File: config.mk
export PLATFORM = ihp-sg13g2
export DESIGN_NAME = multi_channel_debouncer
export DESIGN_NICKNAME = d
export VERILOG_FILES = /design/src/rtl/debounce_pkg.sv /design/src/rtl/debounce_channel.sv /design/src/rtl/multi_channel_debouncer.sv
export SDC_FILE = /design/constraint.sdc
export NUM_CORES = 1
export LEC_CHECK = 0
export ABC_CLOCK_PERIOD_IN_PS = 1000
export BUFFER_PORTS_ARGS = -buffer_cell sg13g2_buf_2
export CORE_MARGIN = 20
export CORE_UTILIZATION = 52
export DETAILED_ROUTE_END_ITERATION = 7
export PLACE_DENSITY = 0.88
export SYNTH_ARGS = -nofsm -noshare
export SYNTH_HDL_FRONTEND = slang
export SYNTH_SLANG_ARGS = --single-unit
File: constraint.sdc
create_clock -name i_clk -period 1 [get_ports i_clk]
set_input_delay 0.2 -clock i_clk [delete_from_list [all_inputs] [get_ports i_clk]]
set_output_delay 0.2 -clock i_clk [all_outputs]
set_load 0.03 [all_outputs]
File: src/rtl/debounce_pkg.sv
// Shared defaults and elaboration helpers for the multi-channel debouncer.
// Imported by the top-level prescaler and by the per-channel debounce logic.
package debounce_pkg;

  localparam int DEF_CLK_DIV      = 50000;
  localparam int DEF_STABLE_TICKS = 4;
  localparam int DEF_SYNC_STAGES  = 2;

  // Ceiling log2, never below one bit so degenerate parameters still elaborate.
  function automatic int clog2(input int value);
    int width;
    width = 0;
    for (int v = value - 1; v > 0; v = v >> 1) begin
      width = width + 1;
    end
    if (width < 1) begin
      width = 1;
    end
    return width;
  endfunction

endpackage

File: src/rtl/debounce_channel.sv
// One debounced input: synchroniser, consecutive-disagreement counter,
// accepted level and single-cycle rise/fall pulses, advanced only on i_tick.
module debounce_channel
  import debounce_pkg::*;
#(
  parameter int STABLE_TICKS = DEF_STABLE_TICKS,
  parameter int SYNC_STAGES  = DEF_SYNC_STAGES,
  parameter bit ACTIVE_LOW   = 1'b0
) (
  input  logic i_clk,
  input  logic i_rst_n,
  input  logic i_tick,
  input  logic i_btn,
  output logic o_level,
  output logic o_rise,
  output logic o_fall
);

  localparam int                     CNT_W     = clog2(STABLE_TICKS + 1);
  localparam logic [CNT_W-1:0]       CNT_LAST  = CNT_W'(STABLE_TICKS - 1);
  localparam logic [SYNC_STAGES-1:0] SYNC_IDLE = {SYNC_STAGES{ACTIVE_LOW}};

  logic [SYNC_STAGES-1:0] sync_q;
  logic [SYNC_STAGES-1:0] sync_d;
  logic [CNT_W-1:0]       cnt_q;
  logic [CNT_W-1:0]       cnt_d;
  logic                   level_q;
  logic                   level_d;
  logic                   rise_q;
  logic                   rise_d;
  logic                   fall_q;
  logic                   fall_d;
  logic                   sample;

  // Polarity is folded in after the last stage so outputs are always active-high.
  always_comb begin
    sync_d = {sync_q[SYNC_STAGES-2:0], i_btn};
    sample = sync_q[SYNC_STAGES-1] ^ ACTIVE_LOW;
  end

  always_comb begin
    cnt_d   = cnt_q;
    level_d = level_q;
    rise_d  = 1'b0;
    fall_d  = 1'b0;
    if (i_tick) begin
      if (sample == level_q) begin
        cnt_d = '0;
      end else if (cnt_q == CNT_LAST) begin
        // Enough consecutive disagreeing samples: accept and flag the edge.
        cnt_d   = '0;
        level_d = sample;
        rise_d  = sample;
        fall_d  = ~sample;
      end else begin
        cnt_d = cnt_q + CNT_W'(1);
      end
    end
  end

  always_ff @(posedge i_clk or negedge i_rst_n) begin
    if (!i_rst_n) begin
      sync_q  <= SYNC_IDLE;
      cnt_q   <= '0;
      level_q <= 1'b0;
      rise_q  <= 1'b0;
      fall_q  <= 1'b0;
    end else begin
      sync_q  <= sync_d;
      cnt_q   <= cnt_d;
      level_q <= level_d;
      rise_q  <= rise_d;
      fall_q  <= fall_d;
    end
  end

  assign o_level = level_q;
  assign o_rise  = rise_q;
  assign o_fall  = fall_q;

endmodule

File: src/rtl/multi_channel_debouncer.sv
// CHANNELS independent switch debouncers sharing one i_clk-derived sample tick.
// The prescaler lives here; each channel is a debounce_channel enabled by o_tick.
module multi_channel_debouncer
  import debounce_pkg::*;
#(
  parameter int CHANNELS     = 4,
  parameter int CLK_DIV      = DEF_CLK_DIV,
  parameter int STABLE_TICKS = DEF_STABLE_TICKS,
  parameter int SYNC_STAGES  = DEF_SYNC_STAGES,
  parameter int ACTIVE_LOW   = 0
) (
  input  logic                i_clk,
  input  logic                i_rst_n,
  input  logic [CHANNELS-1:0] i_btn,
  output logic [CHANNELS-1:0] o_level,
  output logic [CHANNELS-1:0] o_rise,
  output logic [CHANNELS-1:0] o_fall,
  output logic                o_tick
);

  localparam int               DIV_W    = clog2(CLK_DIV);
  localparam logic [DIV_W-1:0] DIV_LAST = DIV_W'(CLK_DIV - 1);

  logic [DIV_W-1:0] div_q;
  logic [DIV_W-1:0] div_d;
  logic             tick_q;
  logic             tick_d;

  // The strobe is registered, so it lands in the cycle after the terminal count.
  always_comb begin
    tick_d = (div_q == DIV_LAST);
    div_d  = tick_d ? '0 : div_q + DIV_W'(1);
  end

  always_ff @(posedge i_clk or negedge i_rst_n) begin
    if (!i_rst_n) begin
      div_q  <= '0;
      tick_q <= 1'b0;
    end else begin
      div_q  <= div_d;
      tick_q <= tick_d;
    end
  end

  assign o_tick = tick_q;

  for (genvar g = 0; g < CHANNELS; g++) begin : g_ch
    debounce_channel #(
      .STABLE_TICKS (STABLE_TICKS),
      .SYNC_STAGES  (SYNC_STAGES),
      .ACTIVE_LOW   (ACTIVE_LOW != 0)
    ) u_ch (
      .i_clk   (i_clk),
      .i_rst_n (i_rst_n),
      .i_tick  (tick_q),
      .i_btn   (i_btn[g]),
      .o_level (o_level[g]),
      .o_rise  (o_rise[g]),
      .o_fall  (o_fall[g])
    );
  end

endmodule

### Word level (Yosys, flattened, before mapping)

Index checks and enable logic that the tools add are counted.

| storage, ports and cells | value |
|---|---|
| register bits | 49 |
| input port bits | 6 |

| cells by class | value |
|---|---|
| add/sub/neg operators | 5 |
| equal/unequal tests | 9 |
| multiplexer cells | 33 |
| bitwise logic cells | 8 |
| reductions and logical operators | 4 |

Operators by type and width:

| kind | number |
|---|---|
| $mux 1 | 24 |
| $mux 3 | 8 |
| $add 16x1->16 const B | 1 |
| $eq 16x16->1 const B | 1 |
| $mux 16 | 1 |
| $add 3x1->3 const B | 4 |
| $eq 3x2->1 const B | 4 |
| $reduce_and 3->1 | 4 |
| $not 1->1 | 8 |
| $eq 1x1->1 | 4 |

### Logic depth before layout (Yosys ltp)

Gate-level depths: netlist of run 1.

| logic depth | value |
|---|---|
| word-level depth | 4 |
| mapped depth | 5 |
| gate-level depth less buffers | 4 |

### Cells and area by module

Synthesis of run 1 repeated with hierarchy kept, for this count alone.

| second synthesis, totals | value |
|---|---|
| cell total of the unflattened synthesis | 169 |
| area, all modules | 3659.6 µm² |

By module, submodules not included:

| module | instances | cells an instance | area each (µm²) |
|---|---|---|---|
| debounce_channel | 4 | 25 | 566.1 |
| multi_channel_debouncer | 1 | 69 | 1395.3 |

### Worst setup path after synthesis of run 1

Ideal clock, no wire load.

| path | value |
|---|---|
| path kind | flip-flop to flip-flop |
| start | reg div_q[1] |
| end | reg div_q[13] |
| arrival | 799 ps |
| setup slack | 77 ps |
| cell stages (with the launch flop) | 6 |
| path buffers | 1 |
| period minus slack after synthesis | 923 ps |
| cell sequence | dfrbpq_1 nand4_1 or2_1 buf_4 nor3_2 xor2_1 |

| on the way | value |
|---|---|
| cells in the longest elaborated chain, start to end | 2 |
| elaborated cells on any way between the ends | 3 |
| classes of those cells | add/sub: 1; eq/ne: 1; mux: 1 |

Ends and longest elaborated chain:

| item | line | text |
|---|---|---|
| from (decl) | multi_channel_debouncer.sv:24 | `logic [DIV_W-1:0] div_q;` |
| from (signal assigned) | multi_channel_debouncer.sv:40 | `div_q <= div_d;` |
| $add 16x1->16 or $eq 16x16->1 (tied branches) | multi_channel_debouncer.sv:32, multi_channel_debouncer.sv:31 |  |
| $mux 16 (*) | multi_channel_debouncer.sv:32 | `div_d = tick_d ? '0 : div_q + DIV_W'(1);` |
| named net div_d[13] | multi_channel_debouncer.sv:25 | `logic [DIV_W-1:0] div_d;` |

The timed path passes the listed nets; every way through them passes the cells marked *.
A chain may end at the register's enable or synchronous reset.

### Final worst setup path of run 1

| path | value |
|---|---|
| start | reg div_q[7] |
| end | reg div_q[11] |

Same word-level chain as after synthesis.

==> metrics.md, run 1 <==
| Metric | Value |
|---|---|
| Core area | about 6700 µm² |
| Min-Delay Path Class | input port to register |
| Setup violations, final | 0 |
| Register Area | around 2400 µm² |
| Routed Antenna Nets | 0 |
| Detailed-route DRC error count | 0 |
| # Max-Cap Violations | 0 |
| Final Cycle Share | 94.7% |
| Nets | 229 |
| Psw | 445 µW |
| Initial Utilization | 55.9% |
| Clock Tree Root | buf_4 |
| Worst-path clk slew | approximately 0.050 ns |
| CP startpoint kind | register |
| Simple-Gate Fraction of Synth Area | 17.8% |
| Die H | approximately 120 µm |
| WS Path Type | register to register |
| Num CTS Buffers | 9 |
| Number of cells after detailed placement | 209 |
| Arrival @ worst endpoint | around 1.1 ns |
| Pre-antenna DRT Iters | 4 |
| Final hold vios | 0 |
| Total wire length after detailed routing | roughly 4700 µm |
| Layout cell share with drive strength beyond 1 | between 10% and 20% |
| Skew final | roughly 0.0049 ns |
| Status | finished clean |
| P per Cell Area | about 830 nW/µm² |
| Chip Width | roughly 120 µm |
| Ys Warns | 1 |
| CP Max Fanout | 5 |
| Compound-Gate Fraction of Synth Area | around 4.1% |
| Fin crit period | 0.947 ns |
| Synth top cells by count | dfrbpq_1, o21ai_1, xnor2_1 |
| Worst-Margin Slew | around 0.22 ns |
| Port-buffer cells | 18 |
| Most numerous cell in the Yosys netlist | dfrbpq_1 |
| Pins over their fanout limit | 0 |
| Pwr Total | ~3.5 mW |
| Initial antenna violation count | 0 |
| N_diodes | 0 |
| H-tree depth | 3 |
| Max-slew violations | 0 |
| Worst endpoint required time | 1.10 ns |
| Routability Congestion | 0.473 |
| Post-detail-place hpwl | 3610 µm |
| Pint | 3.01 mW |
| Worst VDD drop | between 4000 and 5000 µV |
| Vias in the first global route | ~1300 |
| Max_slew headroom | 91.1% |
| First-pass GRT wire length | between 7000 and 8000 µm |
| Register bit total from synthesis | 49 |
| DR vias/cell | around 5.7 |
| Finished Layout Cells | 228 |
| Crit-path cells | nand4_1 > or2_2 > nor3_2 > xor2_1 |
| Sw frac | about 13% |
| Iter 0 DRT Violations | slightly below 60 |
| Largest net degree at the start of global routing | 9 |
| Reg-to-reg slack, setup | roughly 0.053 ns |
| Reg power frac | between 70% and 80% |
| Clk Latency, worst-skew pair | around 0.22 ns |
| Nature of the critical path endpoint | register |
| Top cells by area, synth | dfrbpq_1, xnor2_1, o21ai_1, buf_1, nand2b_1 |
| Clock power frac | 22.0% |
| Row cnt | 21 |
| Main synth FF type | dfrbpq_1 |
| Mean area per synthesized cell | 19.8 µm² |
| IO Pins | 19 |
| Distinct cells, synth | 22 |
| Area occupied by multi-input gates | 1150 µm² |
| Yosys top cell by area | dfrbpq_1 |
| Clk buf depth | 2 |
| Static leakage | between 150 and 200 nW |
| Cells after synthesis | between 150 and 200 |
| Slowest Stage Delay on Critical Path | 0.22 ns |
| Drt wl/cell | around 21 µm |
| Syn_nets | 195 |
| Main combinational cell family by area after synthesis | simple AND/OR/NAND/NOR gates |
| Post-synth top area share | around 64% |
| Total GRT Usage | 4.43% |
| Area grow syn2layout | 11.3% |
| Critical-path cell with the highest stage delay | or2_2 |
| Sink Count | a little under 50 |
| CTS tree | done |
| Sequential-to-total area share from yosys stat | between 60% and 70% |
| Via Count | approximately 1300 |
| Die Footprint | between 15000 and 20000 µm² |
| Fill cells | approximately 330 |
| XOR/XNOR Fraction of Synth Area | roughly 7.4% |
| Mapped cell area | 3750 µm² |
| Fmax | approximately 1100 MHz |
| GR Overflow Total | 0 |
| Comb pwr share | 1.7% |
| Tap cells | 0 |
| Setup TNS Final | 0 ns |
| Fraction of synthesized area in multiplexers | under 10% |
==> cell usage in the layout, fill, tap and decap left out, types with 9 or more instances in the layout <==
| cell | netlist | final |
|---|---|---|
| buf_4 | 1 | 9 |
| buf_1 | 15 | 15 |
| inv_1 | 13 | 20 |
| xnor2_1 | 16 | 16 |
| buf_2 | 0 | 21 |
| nand2b_1 | 12 | 12 |
| nor3_1 | 11 | 11 |
| dfrbpq_1 | 49 | 46 |
| o21ai_1 | 16 | 16 |
| nand2_1 | 12 | 12 |
==> registers in the layout, indices dropped and copies added, names as in the netlist <==
name               flops
div_q                 16
g_ch.u_ch.cnt_q       12
g_ch.u_ch.sync_q       8
g_ch.u_ch.o_fall       4
g_ch.u_ch.o_level      4
g_ch.u_ch.o_rise       4
o_tick                 1
==> per-stage QoR <==
step / utilization (%) / setup WS, ns / hold slack [ns] / instance area [µm²]
final: 62.2 / 0.0527 / 0.0570 / 4170
after global routing: 62.2 / -0.0231 / 0.0270 / 4170
after CTS: 61.8 / 0.0205 / 0.0412 / 4140
after detailed placement: 59.2 / 0.0408 / 0.184 / 3970
after global placement: 59.2 / 0.0685 / 0.184 / 3970
after floorplan: - / 0.0771 / 0.184 / 3750
==> repair_timing <==
| item | 4_1_cts | 5_1_grt |
|---|---|---|
| pin swaps | 0 | 5 |
| setup buffers | 0 | 3 |
| endpoints found under the setup margin | 1 | 6 |
| gates cloned | 0 | 0 |
| hold buffers | 0 | 0 |
| gates resized for setup | 2 | 3 |
==> critical path: cells and delay by family (launching register included) <==
kind	cells	cell delay (ns)
XOR/XNOR	1	0.12
flip-flops	1	0.21
AND/OR/NAND/NOR	3	0.49
==> per-layer routing <==
metal | routed length [µm] | GRT usage [%] | vias to the layer above
Metal5 | 0 | 0 | -
Metal4 | 84 | 0 | 0
Metal3 | 1910 | 6.31 | 18
Metal2 | 2720 | 12.2 | 549
Metal1 | - | - | 725
==> layout make-up <==
cell class	count	share of cell area [%]
clock buffer	9	3.13
clock inverter	7	0.914
inverter	13	1.70
timing repair buffer	39	8.88
sequential	49	57.7
multi-input combinational	111	27.7
==> power groups by stage <==
stage	clock (mW)	combinational [mW]	sequential, mW
3_3_place_gp	0	0.0567	2.67
4_1_cts	0.797	0.0587	2.63
5_1_grt	0.865	0.0631	2.63
3_5_place_dp	0	0.0584	2.67
2_1_floorplan	0	0.00800	2.67
6_report	0.758	0.0571	2.64
==> cells by family after synthesis <==
kind of cell | Yosys count
AOI/OAI and AO/OA | 17
buffers and inverters | 29
xor gates and xnor gates | 19
and+or+nand+nor | 72
muxes | 3
DFF | 49
==> path summary, 6_finish.rpt <==
| check | from | cells past startpoint | endpoint |
|---|---|---|---|
| max | div_q[7]$_DFF_PN0_ | 4 | div_q[11]$_DFF_PN0_ |
| min reg2reg | g_ch[1].u_ch.sync_q[0]$_DFF_PN0_ | 0 | g_ch[1].u_ch.sync_q[1]$_DFF_PN0_ |
| min in group asynchronous | i_rst_n | 1 | g_ch[1].u_ch.cnt_q[0]$_DFFE_PN0P_ |
| max reg2reg | div_q[7]$_DFF_PN0_ | 4 | div_q[11]$_DFF_PN0_ |
| max in group asynchronous | i_rst_n | 2 | g_ch[3].u_ch.o_level$_DFFE_PN0P_ |
| min | i_btn[0] | 1 | g_ch[0].u_ch.sync_q[0]$_DFF_PN0_ |
(Power assumes the default switching activity.)
==> run 2, diff against run 1 <==
Settings changed: ABC_AREA set to 1, CORE_UTILIZATION 52 to 51, PLACE_DENSITY 0.88 to 0.87.
==> metrics.md, run 2 <==
| Metric | Value |
|---|---|
| Chip Width | 124 µm (-0.61%) |
| Nets | 252 (+10%) |
| CP startpoint kind | register |
| DR vias/cell | 5.19 (-8.5%) |
| Crit-path cells | nand2_2 > nor3_2 > nand4_1 > nor3_2 > nand3_1 > nor3_2 > buf_1 > nor2_1 > nor2_1 |
| Reg with most FFs | div_q |
| Failing checks | setup timing |
| Crit-path most repeated cell | nor3_2 |
| CTS tree | done |
| Commonest cells after routing, fill and taps aside | dfrbpq_1, inv_1, buf_1 |
| R2R Path End | div_q[14]$_DFF_PN0_ |
| Pwr Total | 3.46 mW (+0.20%) |
| Syn_nets | 202 (+3.6%) |
| Die Footprint | 15400 µm² (-1.2%) |
| Metal4 WL | 91 µm (+8.3%) |
| Initial Utilization | 54.4% (-1.4 points) |
| Psw | 452 µW (+1.5%) |
| Port-buffer cells | 18 (unchanged) |
| Total GRT Usage | 4.51% (+0.087 points) |
| H-tree depth | 3 (unchanged) |
| Cell area after layout | 4180 µm² (+0.30%) |
| P per Cell Area | 827 nW/µm² (-0.10%) |
| Crit path capture | div_q[14]$_DFF_PN0_ |
| Max reg flops | 16 (unchanged) |
| GR Overflow Total | 0 (unchanged) |
| Placed Instance Area | 3940 µm² (-0.73%) |
| Cells after synthesis | 196 (+3.7%) |
| # Max-Cap Violations | 0 (unchanged) |
| Setup TNS Final | -0.999 ns (-0.999 ns) |
| WS Path Type | register to register |
| Hold path depth | 1 (unchanged) |
| Reg power frac | 76.2% (-0.2 points) |
| Ys Warns | 1 (unchanged) |
| N_diodes | 0 (unchanged) |
| Tap cells | 0 (unchanged) |
| Sequential-to-total area share from yosys stat | 66.5% (+2.4 points) |
| Largest net degree at the start of global routing | 9 (unchanged) |
| First-pass GRT wire length | 7760 µm (+3.5%) |
| Clk buf depth | 2 (unchanged) |
| Iter 0 DRT Violations | 73 (+26%) |
| Via Count | 1302 (+0.77%) |
| Static leakage | 175 nW (-3.7%) |
| Slowest Stage Delay on Critical Path | 0.20 ns (-0.02 ns) |
| Final Cycle Share | 122% (+27 points) |
| Distinct cells, synth | 21 (-4.5%) |
| Min-Delay Path Class | input port to register |
| Arrival @ worst endpoint | 1.33 ns (+0.28 ns) |
| Synth top cells by count | dfrbpq_1, inv_1, nor2_1 |
| Core area | 6630 µm² (-1.1%) |
| Register Area | 2410 µm² (unchanged) |
| Area grow syn2layout | 15.9% |
| Initial antenna violation count | 0 (unchanged) |
| Clock power frac | 22.2% (+0.2 points) |
| Post-synth top area share | 66.5% (+2.4 points) |
| Pins over their fanout limit | 0 (unchanged) |
| Routed Antenna Nets | 0 (unchanged) |
| Skew final | 0.00391 ns (-0.00103 ns) |
| Area occupied by multi-input gates | 994 µm² (-14%) |
| Max_slew headroom | 91.5% (+0.34 points) |
| Worst-Margin Slew | 0.214 ns (-0.00863 ns) |
| Drt wl/cell | 18.9 µm (-8.7%) |
| Final core utilization | 63.1% (+0.91 points) |
| Setup violations, final | 7 (+7) |
| DR WL Metal3 | 1830 µm (-4.5%) |
| Routability Congestion | 0.475 (+0.38%) |
| Fmax | 820 MHz (-22%) |
| Worst-path clk slew | 0.05 ns (about the same) |
| Die H | 124 µm (-0.61%) |
| Max-slew violations | 0 (unchanged) |
| Mean area per synthesized cell | 18.4 µm² (-7.1%) |
| Status | finished, violations left |
| WL Metal2 | 2820 µm (+3.9%) |
| Fill cells | 325 (-1.2%) |
| RSZ-0062 raised after global routing | yes |
| Clock Tree Root | buf_4 |
| Most numerous cell in the Yosys netlist | dfrbpq_1 |
| Sink Count | 49 (unchanged) |
| Total wire length after detailed routing | 4740 µm (+0.53%) |
| Pre-antenna DRT Iters | 4 (unchanged) |
| Worst endpoint required time | 1.11 ns (about the same) |
| Critical-path cell with the highest stage delay | dfrbpq_2 |
| IO Pins | 19 (unchanged) |
| Nature of the critical path endpoint | register |
| Top cells by area, synth | dfrbpq_1, nor2_1, nand2_1, inv_1, nor2b_1 |
| Final WS setup | -0.220 ns (-0.273 ns) |
| Worst flop-to-flop path startpoint | div_q[1]$_DFF_PN0_ |
| Post-detail-place hpwl | 3520 µm (-2.7%) |
| CP Max Fanout | 3 (-2) |
| Comb pwr share | 1.6% (about the same) |
| Final hold vios | 0 (unchanged) |
| Vias in the first global route | 1307 (+1.3%) |
| Fin crit period | 1.22 ns (+0.273 ns) |
| Num CTS Buffers | 9 (unchanged) |
| Sw frac | 13.1% (+0.17 points) |
| Main synth FF type | dfrbpq_1 |
| Pint | 3.01 mW (about the same) |
| Leading cell type in the layout, fill and taps excluded | dfrbpq_1 |
| Yosys top cell by area | dfrbpq_1 |
| Worst VDD drop | 5140 µV (+20%) |
| Mapped cell area | 3610 µm² (-3.7%) |
| Pre-CTS setup slack | -0.188 ns (-0.229 ns) |
| CP startpoint | div_q[1]$_DFF_PN0_ |
| Layout cell share with drive strength beyond 1 | 21.1% (+4.0 points) |
| Row cnt | 21 (unchanged) |
| Reg-to-reg slack, setup | -0.22 ns (-0.27 ns) |
| Top Registers | div_q: 16 flops, g_ch.u_ch.cnt_q: 12 flops, g_ch.u_ch.sync_q: 8 flops |
| FF-to-FF path depth | 9 (+5) |
| Clk Latency, worst-skew pair | 0.23 ns (about the same) |
| Register bit total from synthesis | 49 (unchanged) |
| Detailed-route DRC error count | 0 (unchanged) |
## run 2: cell types whose count changed in the layout (fill, tap and decap cells not counted), sizes merged, moves of 3 or more
cell,before,now
a21oi,1,4
and2,8,2
buf,48,61
inv,20,33
mux2,3,0
nand2,12,23
nand2b,12,3
nand3b,4,0
nor2,8,26
nor2b,2,14
nor4,3,0
o21ai,16,7
xnor2,16,3
## run 2: worst min path at each step
stage / end / start / slack (ns)
after floorplan: g_ch[0].u_ch.sync_q[1]$_DFF_PN0_ / g_ch[0].u_ch.sync_q[0]$_DFF_PN0_ / 0.18
after global placement: g_ch[2].u_ch.sync_q[1]$_DFF_PN0_ / g_ch[2].u_ch.sync_q[0]$_DFF_PN0_ / 0.18
after detailed placement: g_ch[1].u_ch.sync_q[1]$_DFF_PN0_ / g_ch[1].u_ch.sync_q[0]$_DFF_PN0_ / 0.18
after CTS: g_ch[1].u_ch.sync_q[0]$_DFF_PN0_ / i_btn[1] / 0.04
after global routing: g_ch[3].u_ch.sync_q[0]$_DFF_PN0_ / i_btn[3] / 0.02
final: g_ch[1].u_ch.sync_q[0]$_DFF_PN0_ / i_btn[1] / 0.05
## run 2: final cells by class
type / count / share of cell area (%)
Clock buffer: 9 / 3.12
Clock inverter: 7 / 0.911
Inverter: 26 / 3.51
Multi-Input combinational cell: 108 / 23.8
Sequential cell: 49 / 57.5
Timing Repair Buffer: 52 / 11.1
## run 2: power by group through the flow
stage / registers, mW / clock network (mW) / logic (mW)
4_1_cts: 2.63 / 0.794 / 0.0570
3_3_place_gp: 2.67 / 0 / 0.0553
2_1_floorplan: 2.67 / 0 / 0.00958
6_report: 2.63 / 0.769 / 0.0560
3_5_place_dp: 2.67 / 0 / 0.0568
5_1_grt: 2.63 / 0.861 / 0.0619
## run 2: cell families after synthesis
family	after synthesis	synth area share, %
AOI/OAI and AO/OA	11	2.77
xor gates and xnor gates	6	2.41
buffers and inverters	39	6.54
DFF	49	66.5
and+or+nand+nor	91	21.8
## run 2: what timing repair did
action,CTS,global route
pin swaps,0,1
setup buffers,4,2
setup endpoints to repair,8,11
resized for setup,2,12
hold buffers,0,0
## run 2: metrics by stage
step	instances	hold WS, ns
after global placement	232	0.184
after global routing	251	0.0248
after floorplan	196	0.184
final	251	0.0537
after detailed placement	232	0.184
after CTS	251	0.0419
## run 2: metal layers
layer | global-route usage, % | vias up | share of wire (%)
Metal1 | - | 745 | -
Metal2 | 12.0 | 533 | 60
Metal3 | 6.74 | 24 | 39
Metal4 | 0 | 0 | 1.9
Metal5 | 0 | - | 0
## run 2: critical path: cells and delay by family (launching register included)
family	cells	cell delay, ns
DFF	1	0.20
and+or+nand+nor	8	0.80
buffers and inverters	1	0.12
